`src/rtl/cpu_bus_pkg.sv`:
```
// rtl/cpu_bus_pkg.sv - shared definitions for the internal-bus source selector
//
// Purpose: mode constants, select classification type and a one-hot helper
//          shared by bus_select_reg, sel_encode and future priority logic.
// Ports:   none (package).

package cpu_bus_pkg;

   localparam int MODE_STRICT   = 0;
   localparam int MODE_PRIORITY = 1;

   typedef enum logic [1:0] {
      SEL_NONE   = 2'd0,
      SEL_SINGLE = 2'd1,
      SEL_MULTI  = 2'd2
   } sel_class_e;

   // True when at most one bit of v is set. A running "seen" bit avoids a
   // full popcount adder: a second set bit after one was seen marks a dup.
   function automatic logic is_onehot0(input logic [31:0] v);
      logic seen;
      logic dup;
      seen = 1'b0;
      dup  = 1'b0;
      for (int i = 0; i < 32; i++) begin
         dup  = dup | (seen & v[i]);
         seen = seen | v[i];
      end
      return !dup;
   endfunction

endpackage

```
`src/rtl/sel_encode.sv`:
```
// rtl/sel_encode.sv - lowest-set-bit encoder with any/multi flags
//
// Purpose: combinational classification of a select vector.
// Ports:
//   sel    in  N        select vector, bit 0 has highest priority
//   idx    out clog2(N) index of the lowest set bit (0 when none set)
//   any    out 1        at least one bit set
//   multi  out 1        two or more bits set

module sel_encode
   import cpu_bus_pkg::*;
#(
   parameter int N = 10,
   localparam int IW = $clog2(N)
) (
   input  logic [N-1:0]  sel,
   output logic [IW-1:0] idx,
   output logic          any,
   output logic          multi
);

   // Scan from the top down so the last assignment is the lowest set index.
   always_comb begin
      idx = '0;
      for (int i = N - 1; i >= 0; i--) begin
         if (sel[i]) begin
            idx = IW'(i);
         end
      end
      any   = |sel;
      multi = ~is_onehot0(32'(sel));
   end

endmodule

```
`src/rtl/bus_select_reg.sv`:
```
// rtl/bus_select_reg.sv - registered internal-bus source selector
//
// Purpose: selects one of NUM_SRC sources onto the internal bus through a
//          one-cycle register stage, with keeper/zero idle behaviour, strict
//          or priority handling of multiple selects, and conflict tracking.
// Ports:
//   clk             in  1               rising-edge clock
//   rst_n           in  1               asynchronous active-low reset
//   data_in         in  NUM_SRC*WIDTH   source i at [i*WIDTH +: WIDTH]
//   select          in  NUM_SRC         bit i selects source i
//   en              in  1               capture enable, 0 = all state holds
//   conflict_clr    in  1               clears sticky flag and counter (when en)
//   bus_out         out WIDTH           registered bus value
//   bus_valid       out 1               bus_out came from a valid selection
//   src_idx         out clog2(NUM_SRC)  index of last valid selection
//   conflict        out 1               multiple selects in captured cycle
//   conflict_sticky out 1               any conflict since last clear
//   conflict_cnt    out CNT_W           saturating conflict cycle count

module bus_select_reg
   import cpu_bus_pkg::*;
#(
   parameter int WIDTH   = 8,
   parameter int NUM_SRC = 10,
   parameter int MODE    = 0,
   parameter int HOLD    = 1,
   parameter int CNT_W   = 8,
   localparam int IW = $clog2(NUM_SRC)
) (
   input  logic                     clk,
   input  logic                     rst_n,
   input  logic [NUM_SRC*WIDTH-1:0] data_in,
   input  logic [NUM_SRC-1:0]       select,
   input  logic                     en,
   input  logic                     conflict_clr,
   output logic [WIDTH-1:0]         bus_out,
   output logic                     bus_valid,
   output logic [IW-1:0]            src_idx,
   output logic                     conflict,
   output logic                     conflict_sticky,
   output logic [CNT_W-1:0]         conflict_cnt
);

   logic [IW-1:0]    low_idx;
   logic             sel_any;
   logic             sel_multi;
   sel_class_e       sel_class;
   logic [WIDTH-1:0] low_data;

   logic [WIDTH-1:0] bus_q,    bus_d;
   logic             valid_q,  valid_d;
   logic [IW-1:0]    idx_q,    idx_d;
   logic             conf_q,   conf_d;
   logic             sticky_q, sticky_d;
   logic [CNT_W-1:0] cnt_q,    cnt_d;

   sel_encode #(
      .N (NUM_SRC)
   ) u_sel_encode (
      .sel   (select),
      .idx   (low_idx),
      .any   (sel_any),
      .multi (sel_multi)
   );

   always_comb begin
      if (!sel_any) begin
         sel_class = SEL_NONE;
      end else if (sel_multi) begin
         sel_class = SEL_MULTI;
      end else begin
         sel_class = SEL_SINGLE;
      end
   end

   // Data mux keyed by the lowest set index; in strict mode the multi case
   // discards this value, so one mux serves both modes.
   always_comb begin
      low_data = '0;
      for (int i = 0; i < NUM_SRC; i++) begin
         if (low_idx == IW'(i)) begin
            low_data = data_in[i*WIDTH +: WIDTH];
         end
      end
   end

   always_comb begin
      bus_d    = bus_q;
      valid_d  = valid_q;
      idx_d    = idx_q;
      conf_d   = conf_q;
      sticky_d = sticky_q;
      cnt_d    = cnt_q;

      if (en) begin
         conf_d = (sel_class == SEL_MULTI);

         case (sel_class)
            SEL_SINGLE: begin
               bus_d   = low_data;
               valid_d = 1'b1;
               idx_d   = low_idx;
            end
            SEL_MULTI: begin
               if (MODE == MODE_PRIORITY) begin
                  bus_d   = low_data;
                  valid_d = 1'b1;
                  idx_d   = low_idx;
               end else begin
                  bus_d   = '0;
                  valid_d = 1'b0;
               end
            end
            default: begin
               valid_d = 1'b0;
               if (HOLD == 0) begin
                  bus_d = '0;
               end
            end
         endcase

         // Clear dominates a simultaneous conflict for the count and flag;
         // the conflict pulse above is unaffected.
         if (conflict_clr) begin
            cnt_d    = '0;
            sticky_d = 1'b0;
         end else if (conf_d) begin
            sticky_d = 1'b1;
            if (cnt_q != {CNT_W{1'b1}}) begin
               cnt_d = cnt_q + CNT_W'(1);
            end
         end
      end
   end

   always_ff @(posedge clk or negedge rst_n) begin
      if (!rst_n) begin
         bus_q    <= '0;
         valid_q  <= 1'b0;
         idx_q    <= '0;
         conf_q   <= 1'b0;
         sticky_q <= 1'b0;
         cnt_q    <= '0;
      end else begin
         bus_q    <= bus_d;
         valid_q  <= valid_d;
         idx_q    <= idx_d;
         conf_q   <= conf_d;
         sticky_q <= sticky_d;
         cnt_q    <= cnt_d;
      end
   end

   assign bus_out         = bus_q;
   assign bus_valid       = valid_q;
   assign src_idx         = idx_q;
   assign conflict        = conf_q;
   assign conflict_sticky = sticky_q;
   assign conflict_cnt    = cnt_q;

endmodule

```
`config.mk`:
```
export PLATFORM = ihp-sg13g2
export DESIGN_NAME = bus_select_reg
export DESIGN_NICKNAME = d
export VERILOG_FILES = /design/src/rtl/cpu_bus_pkg.sv /design/src/rtl/sel_encode.sv /design/src/rtl/bus_select_reg.sv
export SDC_FILE = /design/constraint.sdc
export NUM_CORES = 1
export LEC_CHECK = 0
export ABC_AREA = 1
export BUFFER_PORTS_ARGS = -buffer_cell sg13g2_buf_2
export CAP_MARGIN = 20
export CORE_MARGIN = 20
export CORE_UTILIZATION = 49
export CTS_CLUSTER_DIAMETER = 100
export DETAILED_ROUTE_END_ITERATION = 10
export PLACE_DENSITY = 0.83
export SLEW_MARGIN = 20
export SYNTH_ARGS = -nofsm -noshare
export SYNTH_HDL_FRONTEND = slang
export SYNTH_SLANG_ARGS = --single-unit
```
`constraint.sdc`:
```
create_clock -name clk -period 1.55 [get_ports clk]
set_clock_uncertainty 0.15 [all_clocks]
set_input_delay 0.155 -clock clk [delete_from_list [all_inputs] [get_ports clk]]
set_output_delay 0.155 -clock clk [all_outputs]
set_load 0.01 [all_outputs]
```
==> results_dict.tcl, run 1 <==
set metrics [dict create \
    crit_type "in -> reg" \
    cp_data_required_time_ps 1480 \
    floorplan.initialDensity_pct 51.39 \
    syn_avg_cell_area_um2 11.26 \
    period_share_pct 92.38 \
    cp.depth 16 \
    dp_hpwl_um 9674 \
    status "completed" \
    intPower_mw 1.082 \
    finalCriticalPeriod_ps 1432 \
    cap_violations 0 \
    io_buffers 116 \
    final-hold-violation-count 0 \
    peakVddDrop_mv 2.666 \
    worstPathMaxFanout 8 \
    ant_nets 0 \
    cts-buffers-inserted 5 \
    cpPeakStageDelay_ps 120 \
    drv_slew 0 \
    die_y_um 126.8 \
    syn-cell-area_um2 3692 \
    setup_viol 0 \
    grt_overflow_total 0 \
    die_w_um 126.8 \
    whs_path_depth 4 \
    synth_cell_type_count 21 \
    cp-start-kind "input pin" \
    insertion_delay_ps 190 \
    root_buffer "buf_4" \
    synth_fp_nets 422 \
    path_cells "buf_2 -> nor2_1 -> nand2_2 -> nor2_2 -> inv_1 -> nor2_2 -> nor2_2 -> buf_2 -> nand4_1 -> nand2_1 -> nor2_1 -> nand2_1 -> nor2_1 -> nand2_1 -> nand2_1 -> nand2_1" \
    ys_seq_elements 23 \
    cts_num_sinks 23 \
    hold_class "in -> reg" \
    drc 0 \
    power.density_nw_per_um2 264.8 \
    grt_max_degree 9 \
    synthCells 328 \
    grt_pass1_vias 2688 \
    setup_slack_ps 118.2 \
    utilization_pct 72.05 \
    antenna_found_initial 0 \
    rsz0062_at_grt "false" \
    gp_congestion 0.6136 \
    arrival_ps 1360 \
    core_area_um2 7185 \
    cts_tree "built" \
    drive_gt1_share_pct 32.38 \
    grt.total_usage_pct 9.602 \
    seq_power_share_pct 60.5 \
    r2r_slack_ps 150 \
    pre_cts_ws_ps -56.21 \
    first_pass_iters 5 \
    diodes 0 \
    grt_pass1_wl_um 17220 \
    rows 22 \
    clkPwrFrac_pct 18.0 \
    n_fill_cell 387 \
    io_pins 117 \
    cp_top_family "simple AND/OR/NAND/NOR gates" \
    drt_wl_total_um 11110 \
    clk_path_buf_depth 2 \
    vias 2727 \
    combPwrFrac_pct 21.5 \
    p_sw_mw 0.2891 \
    via_per_inst 5.588 \
    slowest_stage "buf_2" \
    endpoint_kind "register" \
    final_net_count 583 \
    worst_pin_slew_ps 220.1 \
    wire_per_inst_um 22.77 \
    total_power_mw 1.371 \
    max_freq_mhz 698.4 \
    p_sw_share_pct 21.09 \
    clkTransAtPathRegs_ps 40 \
    ys_seq_area_share_pct 30.52 \
    cp_num_buf_inv 3 \
    power.leakage_nw 154.9 \
    area_growth_pct 40.20 \
    max_slew_margin_pct 91.22 \
    worstRegToRegCells 13 \
    path_common_cell "nand2_1" \
    yosysWarningCount 1 \
    drt-initial-drc-count 150 \
    tap_cells 0 \
    die-area_um2 16080 \
    fanout_violations 0 \
    h-tree-depth 2 \
]
## cell type report
class / count / area (um2) / area share (%)
clock buffers: 5 / 72.58 / 1.402
clock inverters: 1 / 5.443 / 0.1052
inverters: 29 / 161.5 / 3.120
multi-input cells: 260 / 2272 / 43.88
flip-flops and latches: 23 / 1127 / 21.77
repair buffers: 170 / 1539 / 29.72
## registers in the layout, summed over array words and instances (netlist names)
| signal | cells |
|---|---|
| bus_out | 8 |
| bus_valid | 1 |
| conflict | 1 |
| conflict_cnt | 8 |
| conflict_sticky | 1 |
| src_idx | 4 |
## through the flow
| step | std cells | hold WS [ps] | instance area, um2 | TNS (ps) |
|---|---|---|---|---|
| after floorplan | 328 | 102.0 | 3692 | 0 |
| after global placement | 482 | 130.0 | 5080 | -4.659 |
| after detailed placement | 482 | 136.1 | 5080 | -154.5 |
| after CTS | 488 | 30.51 | 5158 | 0 |
| after global routing | 488 | 35.51 | 5176 | 0 |
| final | 488 | 34.53 | 5176 | 0 |
## metal layers
| layer | vias up | global-route usage [%] | wire, um |
|---|---|---|---|
| Metal3 | 98 | 14.12 | 4653 |
| Metal1 | 1445 | - | - |
| Metal2 | 1182 | 25.57 | 5987 |
| Metal4 | 2 | 0.2385 | 459 |
| Metal5 | - | 0 | 11 |
## Yosys cell counts, drive strengths merged
library cell / n / area [um2]
nand2: 103 / 758.4
nand4: 51 / 555.2
nor2: 38 / 297.6
inv: 29 / 161.5
a21oi: 23 / 208.7
dfrbpq: 23 / 1127
nand3: 20 / 181.4
buf: 16 / 150.6
nor2b: 10 / 90.72
o21ai: 7 / 63.50
nor3: 4 / 50.80
a21o: 2 / 25.40
and2: 1 / 9.072
nand3b: 1 / 12.70
## placed cells by master (no fill, tap or decap), types with 6 or more instances in the layout
| cell | count |
|---|---|
| nand2_1 | 97 |
| inv_1 | 28 |
| dfrbpq_1 | 23 |
| buf_1 | 35 |
| a21oi_1 | 23 |
| buf_4 | 8 |
| buf_2 | 129 |
| nand3_1 | 20 |
| o21ai_1 | 7 |
| nand4_1 | 51 |
| nor2_1 | 31 |
| nor2b_1 | 9 |
| nand2_2 | 6 |
| nor2_2 | 7 |
## tightest hold or removal path, stage by stage
cell and delay (ps):
buf_2 60, nand2_1 50, inv_1 50, a21oi_1 30
## final timing paths
kind | startpoint | endpoint
min in group asynchronous | rst_n | conflict_cnt[0]
max in group asynchronous | rst_n | src_idx[3]
worst min-delay path | en | conflict_sticky
worst max-delay path | select[6] | bus_out[3]
worst min register to register | conflict_sticky | conflict_sticky
worst max register to register | conflict_cnt[1] | conflict_cnt[1]
## cell families (layout without fill, tap and decap cells)
group,Yosys count,after routing,synth area share (%)
flip-flops,23,23,30.52
AO/OA/AOI/OAI,32,32,8.059
buffers and inverters,45,205,8.452
AND/OR/NAND/NOR,228,228,52.97
## power by group through the flow
| stage | combinational (mW) | sequential, mW | clock, mW |
|---|---|---|---|
| 2_1_floorplan | 0.122 | 0.843 | 0 |
| 4_1_cts | 0.291 | 0.829 | 0.251 |
| 3_3_place_gp | 0.285 | 0.838 | 0 |
| 6_report | 0.295 | 0.829 | 0.247 |
| 5_1_grt | 0.324 | 0.829 | 0.274 |
| 3_5_place_dp | 0.290 | 0.839 | 0 |
## timing repair
| action | in CTS | in global routing |
|---|---|---|
| hold buffers | 0 | 0 |
| setup buffers | 0 | 0 |
| resized for setup | 0 | 5 |
| endpoints found under the setup margin | 0 | 8 |
No activity file was read; power rests on OpenSTA's default activity.
==> run 2: changes to the inputs <==
--- a/config.mk
+++ b/config.mk
@@ -6,7 +6,7 @@
 export NUM_CORES = 1
 export LEC_CHECK = 0
 export ABC_AREA = 1
-export BUFFER_PORTS_ARGS = -buffer_cell sg13g2_buf_2
+export BUFFER_PORTS_ARGS = -buffer_cell sg13g2_buf_4
 export CAP_MARGIN = 20
 export CORE_MARGIN = 20
 export CORE_UTILIZATION = 49
==> results_dict.tcl, run 2 (synthesized netlist as in run 1, its figures left out) <==
set metrics [dict create \
    status "completed" \
    worstPathMaxFanout 4 \
    cts_hold_buf 0 \
    final_net_count 584 \
    pre_cts_ws_ps -66.80 \
    grt_pass1_wl_um 18480 \
    arrival_ps 1360 \
    crit_type "reg -> reg" \
    via_per_inst 5.603 \
    die-area_um2 16080 \
    power.density_nw_per_um2 244.4 \
    h-tree-depth 2 \
    final_cell_mix "buf_4 (126), nand2_1 (97), nand4_1 (51)" \
    wl_metal3_um 4572 \
    setup_slack_ps 91.76 \
    dp_hpwl_um 10070 \
    drt_wl_total_um 11610 \
    holdWs_ps 19.28 \
    wl_metal4_um 525 \
    cts_num_sinks 23 \
    grt_pass1_vias 2743 \
    drv_slew 0 \
    floorplan.initialDensity_pct 51.39 \
    setup_viol 0 \
    path_cells "inv_1 -> nor2_1 -> inv_1 -> nor2b_2 -> nand2_2 -> nor2_1 -> inv_1 -> nor2_1 -> nand3_1 -> nand2_2 -> buf_2 -> a21oi_1 -> o21ai_1" \
    rsz0062_at_grt "true" \
    wl_metal2_um 6515 \
    cp-start-kind "register" \
    utilization_pct 81.19 \
    grt_overflow_total 0 \
    max_slew_margin_pct 90.78 \
    cts_tree "built" \
    insertion_delay_ps 180 \
    r2r_slack_ps 90 \
    r2r-end "conflict_cnt[1]" \
    period_share_pct 94.08 \
    rows 22 \
    worstRegToRegCells 13 \
    fanout_violations 0 \
    cap_violations 0 \
    vias 2740 \
    diodes 0 \
    cts_setup_buffers 0 \
    worst_pin_slew_ps 231.2 \
    cp_top_family "simple AND/OR/NAND/NOR gates" \
    ant_nets 0 \
    core_area_um2 7185 \
    die_w_um 126.8 \
    cp_num_buf_inv 4 \
    drive_gt1_share_pct 34.36 \
    area_growth_pct 57.99 \
    slowest_stage "dfrbpq_1" \
    io_pins 117 \
    power.leakage_nw 134.6 \
    wire_per_inst_um 23.75 \
    n_fill_cell 312 \
    cp_data_required_time_ps 1450 \
    antenna_found_initial 0 \
    finalCriticalPeriod_ps 1458 \
    root_buffer "buf_4" \
    drc 0 \
    cpPeakStageDelay_ps 210 \
    layout_commonest_cell "buf_4" \
    grt.total_usage_pct 10.24 \
    max_freq_mhz 685.8 \
    first_pass_iters 4 \
    peakVddDrop_mv 2.460 \
    clk_path_buf_depth 2 \
    grt_max_degree 9 \
    die_y_um 126.8 \
    fin_cells 489 \
    dp.cells 483 \
    hold_class "in -> async" \
    gp_congestion 0.6238 \
    io_buffers 116 \
    tap_cells 0 \
    clkTransAtPathRegs_ps 40 \
    endpoint_kind "register" \
    cts-buffers-inserted 5 \
    final-hold-violation-count 0 \
    drt-initial-drc-count 168 \
    cts_resized 0 \
    rr_startpoint "conflict_cnt[2]" \
]
==> run 2: cell types whose count changed in the layout (fill, tap and decap cells not counted), sizes merged <==
cell / before / now
buf: 175 / 176
==> run 2: report_power, final <==
part           internal (mW)  total [mW]  switching, mW
Clock                  0.121       0.237          0.117
Sequential             0.824       0.834         0.0102
Combinational          0.199       0.354          0.155
Total                   1.14        1.43          0.282
==> run 2: through the flow <==
stage	instance area (um2)	power (mW)	setup TNS [ps]
4_1_cts	5793	1.420	0
3_3_place_gp	5715	1.180	-41.09
6_report	5833	1.426	0
2_1_floorplan	3692	0.9655	0
3_5_place_dp	5715	1.189	-394.4
5_1_grt	5833	1.479	-56.87
==> run 2: layout make-up <==
type,count,area (um2),share of cell area [%]
Clock buffer,5,72.58,1.244
Timing Repair Buffer,171,2185,37.45
Sequential cell,23,1130,19.38
Inverter,29,161.5,2.768
Multi-Input combinational cell,260,2279,39.07
Clock inverter,1,5.443,0.09331
==> run 2: layer usage <==
layer	up-vias	track usage, %	part of all wire, %
Metal5	-	0	0
Metal4	0	0.2385	4.5
Metal3	99	14.18	39
Metal2	1185	28.46	56
Metal1	1456	-	-
==> run 2: worst register-to-register path, stage by stage, from the launching register on <==
cell and delay, ps:
dfrbpq_1 210, inv_1 80, nor2_1 90, inv_1 70, nor2b_2 70, nand2_2 70
nor2_1 60, inv_1 50, nor2_1 80, nand3_1 100, nand2_2 70, buf_2 100
a21oi_1 50, o21ai_1 90
==> run 2: worst max-delay path by stage <==
| stage | cells past startpoint | from | to |
|---|---|---|---|
| 2_1_floorplan | 18 | select[8] | bus_out[0] |
| 3_3_place_gp | 14 | select[6] | bus_out[1] |
| 3_5_place_dp | 14 | select[6] | bus_out[1] |
| 4_1_cts | 13 | conflict_cnt[0] | conflict_cnt[1] |
| 5_1_grt | 13 | conflict_cnt[2] | conflict_cnt[1] |
| 6_report | 13 | conflict_cnt[2] | conflict_cnt[1] |
==> run 3: changes to the inputs <==
--- a/config.mk
+++ b/config.mk
@@ -11,8 +11,9 @@
 export CORE_MARGIN = 20
 export CORE_UTILIZATION = 49
 export CTS_CLUSTER_DIAMETER = 100
+export CTS_CLUSTER_SIZE = 8
 export DETAILED_ROUTE_END_ITERATION = 10
-export PLACE_DENSITY = 0.83
+export PLACE_DENSITY_LB_ADDON = 0.3
 export SLEW_MARGIN = 20
 export SYNTH_ARGS = -nofsm -noshare
 export SYNTH_HDL_FRONTEND = slang
==> results_dict.tcl, run 3 (synthesized netlist as in run 1, its figures left out) <==
set metrics [dict create \
    cap_violations 0 \
    ant_nets 0 \
    final_net_count 589 \
    multi_input_area_um2 2275 \
    pre_cts_ws_ps -46.84 \
    final-hold-violation-count 0 \
    drc 0 \
    crit_type "reg -> reg" \
    wl_metal2_um 6548 \
    floorplan.initialDensity_pct 51.39 \
    drv_slew 0 \
    cts_tree "built" \
    worstPathMaxFanout 4 \
    antenna_found_initial 0 \
    grt.total_usage_pct 10.37 \
    io_buffers 116 \
    seqCellArea_um2 1129 \
    first_pass_iters 4 \
    rows 22 \
    layout_commonest_cell "buf_4" \
    power.density_nw_per_um2 246.1 \
    drt_wl_total_um 12130 \
    wl_metal3_um 4827 \
    io_pins 117 \
    h-tree-depth 2 \
    drt-initial-drc-count 148 \
    wl_metal4_um 753 \
    status "completed" \
    diodes 0 \
    via_per_inst 5.798 \
    n_fill_cell 321 \
    insertion_delay_ps 190 \
    peakVddDrop_mv 2.264 \
    clk_path_buf_depth 2 \
    grt_pass1_vias 2792 \
    max_slew_margin_pct 91.05 \
    cp_data_required_time_ps 1460 \
    utilization_pct 81.82 \
    max_freq_mhz 680.9 \
    arrival_ps 1380 \
    clkTransAtPathRegs_ps 50 \
    grt_overflow_total 0 \
    root_buffer "buf_4" \
    worst_pin_slew_ps 224.4 \
    gp_congestion 0.6041 \
    die_y_um 126.8 \
    placed_area_um2 5735 \
    fin_cells 494 \
    setup_viol 0 \
    cts_num_sinks 23 \
    cts-buffers-inserted 5 \
    cts_hold_buf 0 \
    grt_pass1_wl_um 18630 \
    stdcell_area_um2 5879 \
    power.leakage_nw 132.2 \
    area_growth_pct 59.21 \
    core_area_um2 7185 \
    fanout_violations 0 \
    wire_per_inst_um 24.55 \
    tap_cells 0 \
    endpoint_kind "register" \
    finalCriticalPeriod_ps 1469 \
    period_share_pct 94.76 \
    die-area_um2 16080 \
    final_cell_mix "buf_4 (126), nand2_1 (97), nand4_1 (51)" \
    vias 2864 \
    die_w_um 126.8 \
    drive_gt1_share_pct 33.20 \
    dp_hpwl_um 10060 \
    cp-start-kind "register" \
    grt_max_degree 9 \
    hold_class "in -> async" \
    setup_slack_ps 81.26 \
    dp.cells 485 \
]
[run 3: cell types whose count changed in the layout (fill, tap and decap cells not counted)]
cell and delta:
dfrbpq_1 +1, buf_2 -3, buf_1 +7, dfrbpq_2 -1, nor2_1 +1, buf_8 +1
inv_4 +1, inv_2 -1, nor2_2 -1
[run 3: final cells by class]
class,instances,area share (%)
clock buffers,5,1.235
flip-flops and latches,23,19.20
clock inverters,1,0.09259
repair buffers,176,37.96
multi-input cells,260,38.70
inverters,29,2.809
[run 3: power breakdown]
| group | internal [mW] | switching [mW] |
|---|---|---|
| Clock | 0.121 | 0.134 |
| Combinational | 0.200 | 0.160 |
| Sequential | 0.822 | 0.0100 |
[run 3: metal layers]
metal   GRT usage [%]  share of wire [%]  vias up
Metal5              0                  0        -
Metal4         0.4471                6.2        0
Metal3          14.65                 40      132
Metal2          28.23                 54     1272
Metal1              -                  -     1460
[run 3: worst max-delay path, stage by stage (launching register included)]
cell	delay, ps
dfrbpq_1	210
nand2_2	70
nor2_2	70
inv_1	60
nor2b_2	80
nand2_2	80
nor2_1	60
inv_1	50
nor2_2	60
nand3_1	90
nand2_2	90
buf_1	90
a21oi_1	50
o21ai_1	120
[run 3: path summary, 6_finish.rpt]
| kind | start | end | slack [ps] | cells past startpoint |
|---|---|---|---|---|
| max reg2reg | conflict_cnt[0] | conflict_cnt[1] | 80 | 13 |
| max | conflict_cnt[0] | conflict_cnt[1] | 80 | 13 |
| max in group asynchronous | rst_n | bus_out[7] | 940 | 2 |
| min reg2reg | bus_out[2] | bus_out[2] | 150 | 2 |
| min | rst_n | conflict_cnt[6] | 10 | 1 |
| min in group clk | en | conflict_sticky | 50 | 4 |
[run 3: metrics by stage]
step | power, mW | setup TNS (ps) | hold WS, ps
after floorplan | 0.9655 | 0 | 102.0
after global placement | 1.180 | 0 | 132.8
after detailed placement | 1.190 | -128.4 | 138.7
after CTS | 1.441 | 0 | 11.86
after global routing | 1.497 | -37.09 | 4.177
final | 1.447 | 0 | 11.84
[run 3: timing repair]
action	in CTS	in global routing
endpoints found under the hold margin	0	0
setup buffers	0	3
endpoints found under the setup margin	6	10
gates resized for setup	2	6
pin swaps	0	3
